--- config.mk ---
export PLATFORM = asap7
export DESIGN_NAME = reqack_arbiter
export DESIGN_NICKNAME = d
export VERILOG_FILES = /design/src/rtl/reqack_arbiter.sv
export SDC_FILE = /design/constraint.sdc
export NUM_CORES = 1
export LEC_CHECK = 0
export BUFFER_PORTS_ARGS = -buffer_cell BUFx2_ASAP7_75t_R
export CORE_MARGIN = 1
export CORE_UTILIZATION = 47
export CORNER = BC
export CTS_CLUSTER_DIAMETER = 15
export DETAILED_ROUTE_END_ITERATION = 7
export PLACE_DENSITY = 0.75
export SYNTH_ARGS = -nofsm -noshare
export SYNTH_HDL_FRONTEND = slang
export SYNTH_SLANG_ARGS = --single-unit
--- constraint.sdc ---
# times in ps, capacitances in fF
create_clock -name clk -period 200 [get_ports clk]
set_input_delay 40 -clock clk [delete_from_list [all_inputs] [get_ports clk]]
set_output_delay 40 -clock clk [all_outputs]
set_load 5 [all_outputs]
--- src/rtl/reqack_arbiter.sv ---
// -----------------------------------------------------------------------------
// reqack_arbiter
//
// Purpose:
//   N:1 arbiter for a 4-phase request/acknowledge handshake. NREQ upstream
//   requesters share one downstream req/ack channel. The arbiter picks one
//   eligible requester, captures its data, and runs the full downstream
//   handshake. It then finishes the upstream handshake (return-to-zero)
//   before it arbitrates again. All outputs are registered. Everything is
//   synchronous to clk.
//
// Configuration macro:
//   REQACK_ARB_FIXED_PRIO_EN - when defined, the lowest eligible index always
//                              wins and no round-robin pointer is built.
//                              When undefined (default), arbitration is round
//                              robin: the search starts just above the last
//                              winner.
//
// Ports:
//   clk      in   1            rising-edge clock
//   rst_n    in   1            synchronous reset, active low
//   req      in   NREQ         per-requester request
//   ack      out  NREQ         per-requester acknowledge
//   i_dat    in   NREQ*DWIDTH  requester k data at [k*DWIDTH +: DWIDTH]
//   req_nxt  out  1            downstream request
//   ack_nxt  in   1            downstream acknowledge
//   o_dat    out  DWIDTH       downstream data, valid while req_nxt=1
//   grant    out  NREQ         one-hot channel owner, zero when idle
//   busy     out  1            high in any state other than IDLE
// -----------------------------------------------------------------------------
module reqack_arbiter #(
    parameter int NREQ   = 4,
    parameter int DWIDTH = 8
) (
    input  logic                   clk,
    input  logic                   rst_n,
    input  logic [NREQ-1:0]        req,
    output logic [NREQ-1:0]        ack,
    input  logic [NREQ*DWIDTH-1:0] i_dat,
    output logic                   req_nxt,
    input  logic                   ack_nxt,
    output logic [DWIDTH-1:0]      o_dat,
    output logic [NREQ-1:0]        grant,
    output logic                   busy
);

    localparam int PTR_W = (NREQ > 1) ? $clog2(NREQ) : 1;

    typedef enum logic [1:0] {
        S_IDLE = 2'd0,
        S_REQ  = 2'd1,
        S_RTZ  = 2'd2
    } state_t;

    state_t            state_q, state_d;
    logic              req_nxt_q, req_nxt_d;
    logic [NREQ-1:0]   ack_q, ack_d;
    logic [NREQ-1:0]   grant_q, grant_d;
    logic              busy_q, busy_d;
    logic [DWIDTH-1:0] o_dat_q;

    logic [NREQ-1:0]   elig;
    logic              win_found;
    logic [PTR_W-1:0]  win_idx;
    logic [DWIDTH-1:0] dat_arr [NREQ];

    // Unpack the flat data bus so the winner's word can be picked by index.
    for (genvar gi = 0; gi < NREQ; gi++) begin : g_dat_unpack
        assign dat_arr[gi] = i_dat[gi*DWIDTH +: DWIDTH];
    end

    // A requester that still sees its own ack high is finishing its
    // return-to-zero and must not be picked again yet.
    assign elig = req & ~ack_q;

`ifdef REQACK_ARB_FIXED_PRIO_EN
    // Scanning from the top down leaves the lowest eligible index as winner.
    always_comb begin
        win_found = 1'b0;
        win_idx   = '0;
        for (int i = NREQ - 1; i >= 0; i--) begin
            if (elig[i]) begin
                win_found = 1'b1;
                win_idx   = PTR_W'(i);
            end
        end
    end
`else
    logic [PTR_W-1:0] ptr_q, ptr_d;

    // Search starts one above the last winner and wraps. i = NREQ is the
    // last winner itself, so a lone requester can win again.
    always_comb begin
        win_found = 1'b0;
        win_idx   = '0;
        for (int i = 1; i <= NREQ; i++) begin
            if (!win_found && elig[(int'(ptr_q) + i) % NREQ]) begin
                win_found = 1'b1;
                win_idx   = PTR_W'((int'(ptr_q) + i) % NREQ);
            end
        end
    end

    always_comb begin
        ptr_d = ptr_q;
        if (state_q == S_IDLE && win_found) begin
            ptr_d = win_idx;
        end
    end

    always_ff @(posedge clk) begin
        if (!rst_n) begin
            ptr_q <= PTR_W'(NREQ - 1);
        end else begin
            ptr_q <= ptr_d;
        end
    end
`endif

    // Next-state and registered-output logic.
    always_comb begin
        state_d   = state_q;
        req_nxt_d = req_nxt_q;
        ack_d     = ack_q;
        grant_d   = grant_q;
        busy_d    = busy_q;
        unique case (state_q)
            S_IDLE: begin
                if (win_found) begin
                    state_d   = S_REQ;
                    req_nxt_d = 1'b1;
                    grant_d   = NREQ'(1) << win_idx;
                    busy_d    = 1'b1;
                end
            end
            S_REQ: begin
                if (ack_nxt) begin
                    state_d   = S_RTZ;
                    req_nxt_d = 1'b0;
                    ack_d     = grant_q;
                end
            end
            S_RTZ: begin
                // Both sides must have returned to zero, in either order.
                if (!ack_nxt && !(|(req & grant_q))) begin
                    state_d = S_IDLE;
                    ack_d   = '0;
                    grant_d = '0;
                    busy_d  = 1'b0;
                end
            end
            default: begin
                state_d   = S_IDLE;
                req_nxt_d = 1'b0;
                ack_d     = '0;
                grant_d   = '0;
                busy_d    = 1'b0;
            end
        endcase
    end

    always_ff @(posedge clk) begin
        if (!rst_n) begin
            state_q   <= S_IDLE;
            req_nxt_q <= 1'b0;
            ack_q     <= '0;
            grant_q   <= '0;
            busy_q    <= 1'b0;
        end else begin
            state_q   <= state_d;
            req_nxt_q <= req_nxt_d;
            ack_q     <= ack_d;
            grant_q   <= grant_d;
            busy_q    <= busy_d;
        end
    end

    // Data is captured only on a grant and then held, so upstream may change
    // its bus once acknowledged without disturbing the downstream word.
    always_ff @(posedge clk) begin
        if (rst_n && state_q == S_IDLE && win_found) begin
            o_dat_q <= dat_arr[win_idx];
        end
    end

    assign req_nxt = req_nxt_q;
    assign ack     = ack_q;
    assign grant   = grant_q;
    assign busy    = busy_q;
    assign o_dat   = o_dat_q;

    // Protocol checks and internal invariants (simulation only).
    a_req_held: assert property (@(posedge clk) disable iff (!rst_n)
        (state_q == S_REQ) |-> (|(req & grant_q)))
        else $error("requester dropped req while its request was outstanding");

    a_ack_nxt_idle: assert property (@(posedge clk) disable iff (!rst_n)
        (state_q == S_IDLE) |-> !ack_nxt)
        else $error("ack_nxt high while idle");

    a_ack_rtz: assert property (@(posedge clk) disable iff (!rst_n)
        $onehot0(ack_q) && ((ack_q == '0) || (state_q == S_RTZ)))
        else $error("ack not one-hot-or-zero or high outside RTZ");

    a_grant_oh: assert property (@(posedge clk) disable iff (!rst_n)
        $onehot0(grant_q))
        else $error("grant not one-hot-or-zero");

    a_req_nxt_req: assert property (@(posedge clk) disable iff (!rst_n)
        req_nxt_q |-> (state_q == S_REQ))
        else $error("req_nxt high outside REQ");

endmodule

Word-level counts from Yosys, hierarchy flattened
Index checks and enable logic that the tools add are counted.
{"block": "word_totals", "reg_bits": 22, "input_bits": 39, "word_cells": 92}
{"block": "op_classes", "add_sub_neg": 4, "order_cmp": 5, "n_eq_ne": 5, "shifts": 1, "n_mux": 37, "n_bitwise": 11, "n_reduce_logical": 22}
{"operator": "$pmux W4 S3", "n": 2}
{"operator": "$bmux W8 S2", "n": 1}
{"operator": "$lt A3 B4 Y1 const B", "n": 4}
{"operator": "$mux W8", "n": 2}
{"operator": "$mux W1", "n": 15}
{"operator": "$mux W2", "n": 7}
{"operator": "$mux W4", "n": 3}
{"operator": "$reduce_and A3 Y1", "n": 4}
{"operator": "$and A4 B4 Y4", "n": 2}
{"operator": "$bmux W1 S2", "n": 4}
{"operator": "$reduce_or A2 Y1", "n": 4}
{"operator": "$logic_and A1 B1 Y1", "n": 7}
{"operator": "$ne A2 B2 Y1 const B", "n": 3}
{"operator": "$pmux W1 S3", "n": 2}
{"operator": "$pmux W2 S3", "n": 1}
{"operator": "$logic_not A1 Y1", "n": 5}
{"operator": "$add A2 B1 Y2 const B", "n": 2}
{"operator": "$add A2 B2 Y2 const B", "n": 2}
{"operator": "$and A1 B1 Y1 const A", "n": 4}
{"operator": "$not A4 Y4", "n": 1}
{"operator": "$reduce_or A4 Y1", "n": 1}
{"operator": "$shl A1 B2 Y4 const A", "n": 1}
{"operator": "$ge A3 B3 Y1 const B", "n": 1}
{"operator": "$not A1 Y1", "n": 3}
{"operator": "4 further kinds", "n": 4}

Longest topological paths before layout
Gate-level depths: netlist of run 1.
{"block": "depth", "word_depth": 20, "mapped_depth": 8, "depth_no_buf": 5}

Least setup slack after synthesis of run 1
OpenSTA, ideal clock, no wires.
{"block": "synth_path", "path_kind": "register -> register", "from": "register ptr_q[0]", "to": "register o_dat_q[1] (netlist: o_dat[1])", "setup_ps": 15.1, "arrival_ps": 176.2, "required_time_ps": 184.9, "slack_ps": 8.7, "path_stages_with_launch": 7, "period_less_slack_ps": 191.3, "cell_sequence": "DFFHQNx1 -> INVx2 -> MAJx2 -> AO221x1 -> BUFx6f -> AND4x1 -> OA31x2"}
{"block": "synth_between", "elab_chain_cells": 18, "elab_cells_between_ends": 35, "classes_between": "4 x add/sub; 23 x mux; 1 x bitwise; 7 x reduce/logical"}
{"element": "start, declared", "line_no": "89", "text": "logic [PTR_W-1:0] ptr_q, ptr_d;"}
{"element": "start signal, assigned", "line_no": "113", "text": "ptr_q <= PTR_W'(NREQ - 1);"}
{"element": "start signal, assigned", "line_no": "115", "text": "ptr_q <= ptr_d;"}
{"element": "$add A2 B1 Y2", "line_no": "97, 99"}
{"element": "$bmux W1 S2", "line_no": "97", "text": "if (!win_found && elig[(int'(ptr_q) + i) % NREQ]) begin"}
{"element": "$mux W1 (not written as such) (2 in a row)", "line_no": "97"}
{"element": "$mux W1", "line_no": "97"}
{"element": "$logic_not A1 Y1", "line_no": "97"}
{"element": "$logic_and A1 B1 Y1", "line_no": "97"}
{"element": "$mux W1", "line_no": "97"}
{"element": "$logic_not A1 Y1", "line_no": "97"}
{"element": "$logic_and A1 B1 Y1", "line_no": "97"}
{"element": "$mux W1", "line_no": "97"}
{"element": "$logic_not A1 Y1", "line_no": "97"}
{"element": "$logic_and A1 B1 Y1", "line_no": "97"}
{"element": "$mux W2", "line_no": "97"}
{"element": "$not A2 Y3 (not written as such)", "line_no": "182", "text": "o_dat_q <= dat_arr[win_idx];"}
{"element": "$bmux W8 S2", "line_no": "182"}
{"element": "$mux W8 (not written as such) (2 in a row)", "line_no": "182"}
{"element": "end signal, assigned", "line_no": "182"}
{"element": "end, declared", "line_no": "60", "text": "logic [DWIDTH-1:0] o_dat_q;"}
Several ways; a longest one is shown, not always the timed one. The select of a mux whose other input is x is not followed.
A chain may end at the register's enable or synchronous reset.

Worst setup path in the final report of run 1
{"block": "layout_path", "from": "register ack_q[1] (netlist: ack[1])", "to": "register o_dat_q[0] (netlist: o_dat[0])"}
{"block": "layout_between", "elab_chain_cells": 19, "elab_cells_between_ends": 33, "classes_between": "23 x mux; 3 x bitwise; 7 x reduce/logical"}
{"element": "start, declared", "line_no": "57", "text": "logic [NREQ-1:0] ack_q, ack_d;"}
{"element": "start signal, assigned", "line_no": "172", "text": "ack_q <= ack_d;"}
{"element": "$not A4 Y4 *", "line_no": "74", "text": "assign elig = req & ~ack_q;"}
{"element": "$and A4 B4 Y4 *", "line_no": "74"}
{"element": "$bmux W1 S2", "line_no": "97"}
{"element": "$mux W1 (not written as such) (2 in a row)", "line_no": "97"}
{"element": "$mux W1", "line_no": "97"}
{"element": "$logic_not A1 Y1", "line_no": "97"}
{"element": "$logic_and A1 B1 Y1", "line_no": "97"}
{"element": "$mux W1", "line_no": "97"}
{"element": "$logic_not A1 Y1", "line_no": "97"}
{"element": "$logic_and A1 B1 Y1", "line_no": "97"}
{"element": "$mux W1", "line_no": "97"}
{"element": "$logic_not A1 Y1", "line_no": "97"}
{"element": "$logic_and A1 B1 Y1", "line_no": "97"}
{"element": "$mux W2", "line_no": "97"}
{"element": "$not A2 Y3 (not written as such)", "line_no": "182"}
{"element": "$bmux W8 S2", "line_no": "182"}
{"element": "$mux W8 (not written as such) (2 in a row)", "line_no": "182"}
Mark *: on every way between the ends. The rest lies on a longest branch, timed or not. The select of a mux whose other input is x is not followed.

==> results of run 1 <==
-- final cells by class --
cell class / count / area (µm²) / area share
Multi-Input combinational cell: 119 / 13.88 / 0.4808
Sequential cell: 22 / 6.415 / 0.2222
Timing Repair Buffer: 73 / 5.686 / 0.1970
Tap cell: 50 / 1.458 / 0.05051
Inverter: 25 / 1.137 / 0.03939
Clock buffer: 3 / 0.2187 / 0.007576
Clock inverter: 1 / 0.07290 / 0.002525
-- layout by cell type, fill, tap and decap left out, types with 3 or more instances in the layout --
master and count:
OA21x2 16, BUFx3 15, AOI22x1 3, AND4x1 7
DFFHQNx1 22, AND3x1 18, AND2x2 4, AO32x1 4
BUFx2 59, AO221x1 8, INVx1 23, NAND2x1 4
AO21x1 17, OA211x2 8, OA31x2 8
-- power groups by stage --
stage | sequential [µW] | clock [µW] | combinational [µW]
after floorplan | 230 | 0 | 242
after global placement | 232 | 0 | 306
after detailed placement | 232 | 0 | 308
after CTS | 225 | 80.7 | 308
after global routing | 227 | 85.8 | 321
final | 225 | 79.8 | 308
-- worst max path at each step --
stage / to / start / cells after the start
floorplan: o_dat[1] / ptr_q[0] / 6
global placement: o_dat[5] / req[1] / 7
detailed placement: o_dat[0] / req[1] / 7
CTS: o_dat[0] / ack[1] / 6
global route: o_dat[0] / ack[1] / 6
finish: o_dat[0] / ack[1] / 6
-- flip-flops by register name, indices dropped and copies added, names as in the netlist --
name / count
grant: 4
req_nxt: 1
state_q: 2
o_dat: 8
ack: 4
ptr_q: 2
busy: 1
-- critical path: stages (launching register included) --
cell and delay (ps):
DFFHQNx1 50, BUFx3 22, AOI22x1 13, AO32x1 28, OR2x6 25, AND3x1 21
OA31x2 22
-- kinds of logic after synthesis --
| family | count (synthesis) | synth area share |
|---|---|---|
| fa+ha+maj | 1 | 0.005803 |
| compound gates | 75 | 0.4191 |
| buf+inv | 35 | 0.1025 |
| simple gates | 43 | 0.1889 |
| flops | 22 | 0.2837 |
-- layer usage --
| layer | part of all wire | routed length [µm] | global-route usage | vias up |
|---|---|---|---|---|
| M4 | 0.11 | 61 | 0.03043 | 30 |
| M7 | 0 | 0 | 0 | - |
| M1 | - | - | - | 790 |
| M3 | 0.48 | 258 | 0.1753 | 137 |
| M5 | 0.045 | 24 | 0.02747 | 0 |
| M6 | 0 | 0 | 0 | 0 |
| M2 | 0.35 | 187 | 0.1787 | 1038 |
-- through the flow --
step	hold WS (ps)	setup WS, ps
after floorplan	54.16	8.664
after global placement	45.07	3.848
after detailed placement	45.67	1.130
after CTS	24.95	10.45
after global routing	24.12	3.455
final	25.16	10.36
==> flow_summary.yaml, run 1 <==
layout:
  final_cell_count_no_fill: 293
  postLayoutCellArea_um2: 28.87
  nets: 283
  n_fill_cell: 259
  final_layout_size_suffix_gt1_frac: 0.5185
  utilization: 0.6236
  syn_to_final_growth_pct: 27.66
  diodes: 0
worst_setup_path:
  crit_type: "reg2reg"
  required_ps: 230
  endpoint_kind: "flip-flop"
  r2r_setup_slack_ps: 10
  worst_r2r_endpoint: "o_dat[0]"
  arrival_ps: 220
  r2r_start: "ack[1]"
  cp_max_fo: 16
  start_kind: "flip-flop"
  reg2reg_depth: 6
sta:
  slew_viol_final: 0
  relSlewSlack: 0.8435
  period_share: 0.9482
  rsz0062_at_grt: "false"
  min_period_ps: 189.6
  setup_viol: 0
  setup_tns_ps: 0
  worstMarginPinSlew_ps: 50.07
  fin_skew_ps: 3.226
  hold_violations: 0
  fmax_ghz: 5.273
logic_synthesis:
  yosys_warnings: 1
  async_flop_share: 0
  synth_area_leaders: "DFFHQNx1 (28%), OA31x2 (7.7%), OA21x2 (7.2%), AND3x1 (7.0%), AO21x1 (6.6%)"
  yosysSeqAreaShare: 0.2837
  synth.top_cells.by_count: "INVx1 (23), DFFHQNx1 (22), AND3x1 (18)"
  ys_types: 35
  synth.avg_cell_area_um2: 0.1285
  synthCells: 176
  syn_nets: 215
  synth_top_area_share: 0.2837
  synth.ff_latch_count: 22
  synth.cell_area_um2: 22.61
  synth_top_flop_cell: "DFFHQNx1"
  yosys.area.top_type: "DFFHQNx1"
  yosysMostFrequentCell: "INVx1"
global_routing:
  grt_pass1_wl_um: 856
  grt_pass1_vias: 1932
  grt_max_degree: 17
  grt_usage: 0.08493
  grt_remaining_overflow: 0
die:
  io_pins: 57
  die_area_um2: 79.85
  fp.dieW_um: 8.936
  coreArea_um2: 46.29
  die_h_um: 8.936
  start_util: 0.4885
  rows: 25
clocking:
  cts_tree: "done"
  clk_pin_slew_ps: 31
  htree_levels: 1
  ctsHoldBuffers: 0
  ctsLongestPathBuffers: 2
  cts_num_sinks: 22
  numCtsBuffers: 3
  cts_resized: 0
  worstSkewPairLatency_ps: 37
  clockRootBuffer: "BUFx2"
  cts_setup_buffers: 0
routing:
  finalWirelength_um: 532
  drc: 0
  drt_pass1_iterations: 3
  wl_per_cell_um: 1.816
  drt_iter0_markers: 46
  via_per_inst: 6.809
  num_vias: 1995
  ant_nets: 0
hold_path:
  holdPathStages: 3
  hold_class: "in2reg"
  holdPathEnd: "o_dat[2]"
  hp-start: "i_dat[26]"
power_and_ir_drop:
  ir_worst_vdd_uv: 4186
  power_density_mw_per_mm2: 21210
  clockPowerShare: 0.130
  p_sw_frac: 0.3764
  switchingPower_uw: 230.5
  p_comb_frac: 0.502
  seq_power_share: 0.367
  leakage_uw: 0.01706
  intPower_uw: 381.9
  p_total_uw: 612.4
outcome:
  status: "finished, final reports clean"
placed_design:
  hpwl_um: 440.5
  dp_cells: 289
  placed_area_um2: 28.58
  place_congestion: 0.5276
  io_buffers: 56
job:
  maxCapViolCount: 0
No activity file was read; power rests on OpenSTA's default activity.
==> run 2, diff against run 1 <==
--- a/config.mk
+++ b/config.mk
@@ -11,7 +11,7 @@
 export CORNER = BC
 export CTS_CLUSTER_DIAMETER = 15
 export DETAILED_ROUTE_END_ITERATION = 7
-export PLACE_DENSITY = 0.75
+export PLACE_DENSITY_LB_ADDON = 0.3
 export SYNTH_ARGS = -nofsm -noshare
 export SYNTH_HDL_FRONTEND = slang
 export SYNTH_SLANG_ARGS = --single-unit
==> flow_summary.yaml, run 2 (same netlist as run 1, synthesis figures left out) <==
layout:
  final_common_cell: "BUFx2"
  diodes: 0
  final_layout_size_suffix_gt1_frac: 0.5207
  syn_to_final_growth_pct: 27.85
  largest_reg_flops: 8
  final_cell_mix: "BUFx2 (59), INVx1 (23), DFFHQNx1 (21), AND3x1 (18), AO21x1 (17)"
  postLayoutCellArea_um2: 28.91
  n_fill_cell: 266
  nets: 282
clocking:
  cts_num_sinks: 22
  clockRootBuffer: "BUFx2"
  numCtsBuffers: 3
  cts_tree: "done"
  cts_setup_buffers: 0
  clk_pin_slew_ps: 31
  worstSkewPairLatency_ps: 37
  ctsLongestPathBuffers: 2
  ctsHoldBuffers: 0
  htree_levels: 1
  cts_resized: 0
die:
  die_area_um2: 79.85
  rows: 25
  start_util: 0.4885
  io_pins: 57
  coreArea_um2: 46.29
  fp.dieW_um: 8.936
  die_h_um: 8.936
worst_setup_path:
  cp.depth: 6
  critPathTopFamily: "simple AND/OR/NAND/NOR gates"
  path_buf_inv: 1
  crit_type: "reg2reg"
  setup.worst_path.start: "ack[1]"
  crit_path_end: "o_dat[4]"
  r2r_setup_slack_ps: 5
  cp_slowest_cell: "DFFHQNx2"
  required_ps: 230
  cp_max_fo: 8
  endpoint_kind: "flip-flop"
  worstPathCellList: "NAND3x1 > AND4x1 > AO221x1 > BUFx6f > AND3x1 > OA31x2"
  cpPeakStageDelay_ps: 59
  reg2reg_depth: 6
  start_kind: "flip-flop"
  r2r_start: "ack[1]"
  worst_r2r_endpoint: "o_dat[4]"
  arrival_ps: 225
routing:
  drc: 0
  via_per_inst: 6.774
  drt_pass1_iterations: 2
  ant_nets: 0
  wl_per_cell_um: 1.764
  num_vias: 1978
  finalWirelength_um: 515
  drt_iter0_markers: 35
global_routing:
  grt_remaining_overflow: 0
  grt_pass1_vias: 1908
  grt_usage: 0.08042
  grt_max_degree: 17
  grt_pass1_wl_um: 819
sta:
  fmax_ghz: 5.123
  period_share: 0.9761
  rsz0062_at_grt: "false"
  slew_viol_final: 0
  hold_violations: 0
  worstMarginPinSlew_ps: 46.69
  setup_viol: 0
  setup_tns_ps: 0
  fin_skew_ps: 3.318
  min_period_ps: 195.2
  relSlewSlack: 0.8541
placed_design:
  place_congestion: 0.5248
  placed_area_um2: 28.61
  hpwl_um: 420.2
  io_buffers: 56
power_and_ir_drop:
  power_density_mw_per_mm2: 21240
  p_sw_frac: 0.3749
  intPower_uw: 383.8
  seq_power_share: 0.368
  p_comb_frac: 0.501
  leakage_uw: 0.01705
  clockPowerShare: 0.131
  ir_worst_vdd_uv: 4314
  switchingPower_uw: 230.2
hold_path:
  hold_class: "in2reg"
  hp-start: "i_dat[27]"
job:
  maxCapViolCount: 0
outcome:
  status: "finished, final reports clean"
## run 2: final cells by class
type | count | area (µm²) | share of cell area
timing repair buffer | 72 | 5.715 | 0.1977
multi-input combinational | 119 | 13.88 | 0.4801
clock buffer | 3 | 0.2187 | 0.007564
tap | 50 | 1.458 | 0.05043
inverter | 25 | 1.137 | 0.03933
clock inverter | 1 | 0.07290 | 0.002521
sequential | 22 | 6.430 | 0.2224
## run 2: power groups by stage
stage / Combinational, µW / Clock [µW] / Sequential (µW)
final: 308 / 80.3 / 226
after global routing: 320 / 84.6 / 228
after CTS: 309 / 81.8 / 226
after detailed placement: 308 / 0 / 233
after global placement: 306 / 0 / 233
after floorplan: 242 / 0 / 230
## run 2: worst min path at each step
| stage | end | cells after the start |
|---|---|---|
| after global routing | o_dat[7] | 3 |
| after global placement | busy | 2 |
| after floorplan | busy | 2 |
| final | o_dat[3] | 3 |
| after CTS | o_dat[7] | 3 |
| after detailed placement | busy | 2 |
## run 2: through the flow
step | setup WS, ps | cells | util | total power (µW) | hold slack (ps)
floorplan | 8.664 | 176 | - | 471.9 | 54.16
global placement | 4.267 | 288 | 0.6180 | 539.0 | 45.69
detailed placement | 1.086 | 288 | 0.6180 | 540.7 | 45.67
CTS | 1.312 | 292 | 0.6243 | 616.6 | 24.99
global route | 0.9517 | 292 | 0.6246 | 632.6 | 24.76
finish | 4.783 | 292 | 0.6246 | 614.1 | 25.25
## run 2: worst register-to-register path, stage by stage (launching register included)
cell and delay [ps]:
DFFHQNx2 59, NAND3x1 20, AND4x1 27, AO221x1 23, BUFx6f 18, AND3x1 20
OA31x2 22
## run 2: routing by layer
metal  routed length, µm  track usage
M4                    57      0.02728
M6                     0            0
M7                     0            0
M3                   242       0.1709
M2                   191       0.1633
M5                    24      0.02802
==> run 3, diff against run 2 <==
--- a/config.mk
+++ b/config.mk
@@ -7,7 +7,7 @@
 export LEC_CHECK = 0
 export BUFFER_PORTS_ARGS = -buffer_cell BUFx2_ASAP7_75t_R
 export CORE_MARGIN = 1
-export CORE_UTILIZATION = 47
+export CORE_UTILIZATION = 45
 export CORNER = BC
 export CTS_CLUSTER_DIAMETER = 15
 export DETAILED_ROUTE_END_ITERATION = 7
==> flow_summary.yaml, run 3 (same netlist as run 1, synthesis figures left out) <==
outcome:
  status: "finished, final reports clean"
sta:
  min_period_ps: 193.7
  relSlewSlack: 0.8759
  hold_violations: 0
  fmax_ghz: 5.163
  worstMarginPinSlew_ps: 39.72
  setup_tns_ps: 0
  fin_skew_ps: 3.645
  rsz0062_at_grt: "false"
  slew_viol_final: 0
  setup_viol: 0
  period_share: 0.9684
placed_design:
  placed_area_um2: 28.52
  io_buffers: 56
  hpwl_um: 401.4
  place_congestion: 0.5325
clocking:
  htree_levels: 1
  ctsHoldBuffers: 0
  numCtsBuffers: 3
  clockRootBuffer: "BUFx2"
  clk_pin_slew_ps: 31
  cts_setup_buffers: 0
  worstSkewPairLatency_ps: 37
  cts_num_sinks: 22
  ctsLongestPathBuffers: 2
  cts_resized: 0
  cts_tree: "done"
layout:
  final_cell_mix: "BUFx2 (59), INVx1 (23), DFFHQNx1 (21), AND3x1 (18), AO21x1 (17)"
  postLayoutCellArea_um2: 28.82
  nets: 283
  utilization: 0.6083
  syn_to_final_growth_pct: 27.46
  diodes: 0
  final_layout_size_suffix_gt1_frac: 0.5226
  final_common_cell: "BUFx2"
  largest_reg_flops: 8
routing:
  ant_nets: 0
  wl_per_cell_um: 1.720
  drt_iter0_markers: 69
  num_vias: 1958
  via_per_inst: 6.683
  finalWirelength_um: 504
  drt_pass1_iterations: 3
  drc: 0
die:
  coreArea_um2: 47.39
  start_util: 0.4772
  die_area_um2: 82.59
  rows: 25
  io_pins: 57
  fp.dieW_um: 9.088
  die_h_um: 9.088
worst_setup_path:
  cpPeakStageDelay_ps: 58
  endpoint_kind: "flip-flop"
  required_ps: 230
  crit_type: "reg2reg"
  start_kind: "flip-flop"
  cp_slowest_cell: "DFFHQNx2"
  worstPathCellList: "NAND3x1 > AND4x1 > AO221x1 > BUFx6f > AND3x1 > OA31x2"
  arrival_ps: 223
  cp_max_fo: 8
power_and_ir_drop:
  power_density_mw_per_mm2: 21150
  ir_worst_vdd_uv: 4123
  leakage_uw: 0.01703
global_routing:
  grt_pass1_wl_um: 809
  grt_pass1_vias: 1818
  grt_max_degree: 17
  grt_remaining_overflow: 0
  grt_usage: 0.07886
hold_path:
  hold_class: "in2reg"
job:
  maxCapViolCount: 0
## run 3: layer usage
metal	global-route usage	wire [µm]	vias up
M1	-	-	790
M2	0.1837	198	1037
M3	0.1476	221	112
M4	0.02999	65	19
M5	0.02219	19	0
M6	0	0	0
M7	0	0	-
## run 3: cell type report
cell class	count	area (µm²)
Inverter	25	1.137
Sequential cell	22	6.430
Tap cell	50	1.458
Clock buffer	3	0.2187
Timing Repair Buffer	73	5.628
Clock inverter	1	0.07290
Fill cell	267	18.56
Multi-Input combinational cell	119	13.88
## run 3: worst paths after layout
kind | start | slack [ps] | depth (start not counted) | to
worst max register to register | ptr_q[0] | 6 | 6 | o_dat[6]
worst min register to register | busy | 46 | 2 | busy
worst min-delay path | i_dat[30] | 25 | 3 | o_dat[6]
worst max-delay path | ptr_q[0] | 6 | 6 | o_dat[6]
## run 3: through the flow
| stage | hold slack (ps) | cells | worst slack, ps | power [µW] |
|---|---|---|---|---|
| after floorplan | 54.16 | 176 | 8.664 | 471.9 |
| after global placement | 44.94 | 289 | 3.248 | 535.1 |
| after detailed placement | 44.87 | 289 | 3.275 | 535.9 |
| after CTS | 25.24 | 293 | 3.679 | 611.1 |
| after global routing | 24.12 | 293 | 1.941 | 629.2 |
| final | 25.47 | 293 | 6.327 | 609.5 |
## run 3: where the power goes
part | internal [µW] | switching (µW) | total [µW]
clock network | 23.5 | 56.7 | 80.2
registers | 213 | 13.4 | 226
logic | 144 | 159 | 303
## run 3: critical path, delay by kind of cell (launching register included)
kind	cells	cell delay, ps
AOI/OAI and AO/OA	2	45
buffers and inverters	1	17
DFF	1	58
and+or+nand+nor	3	65
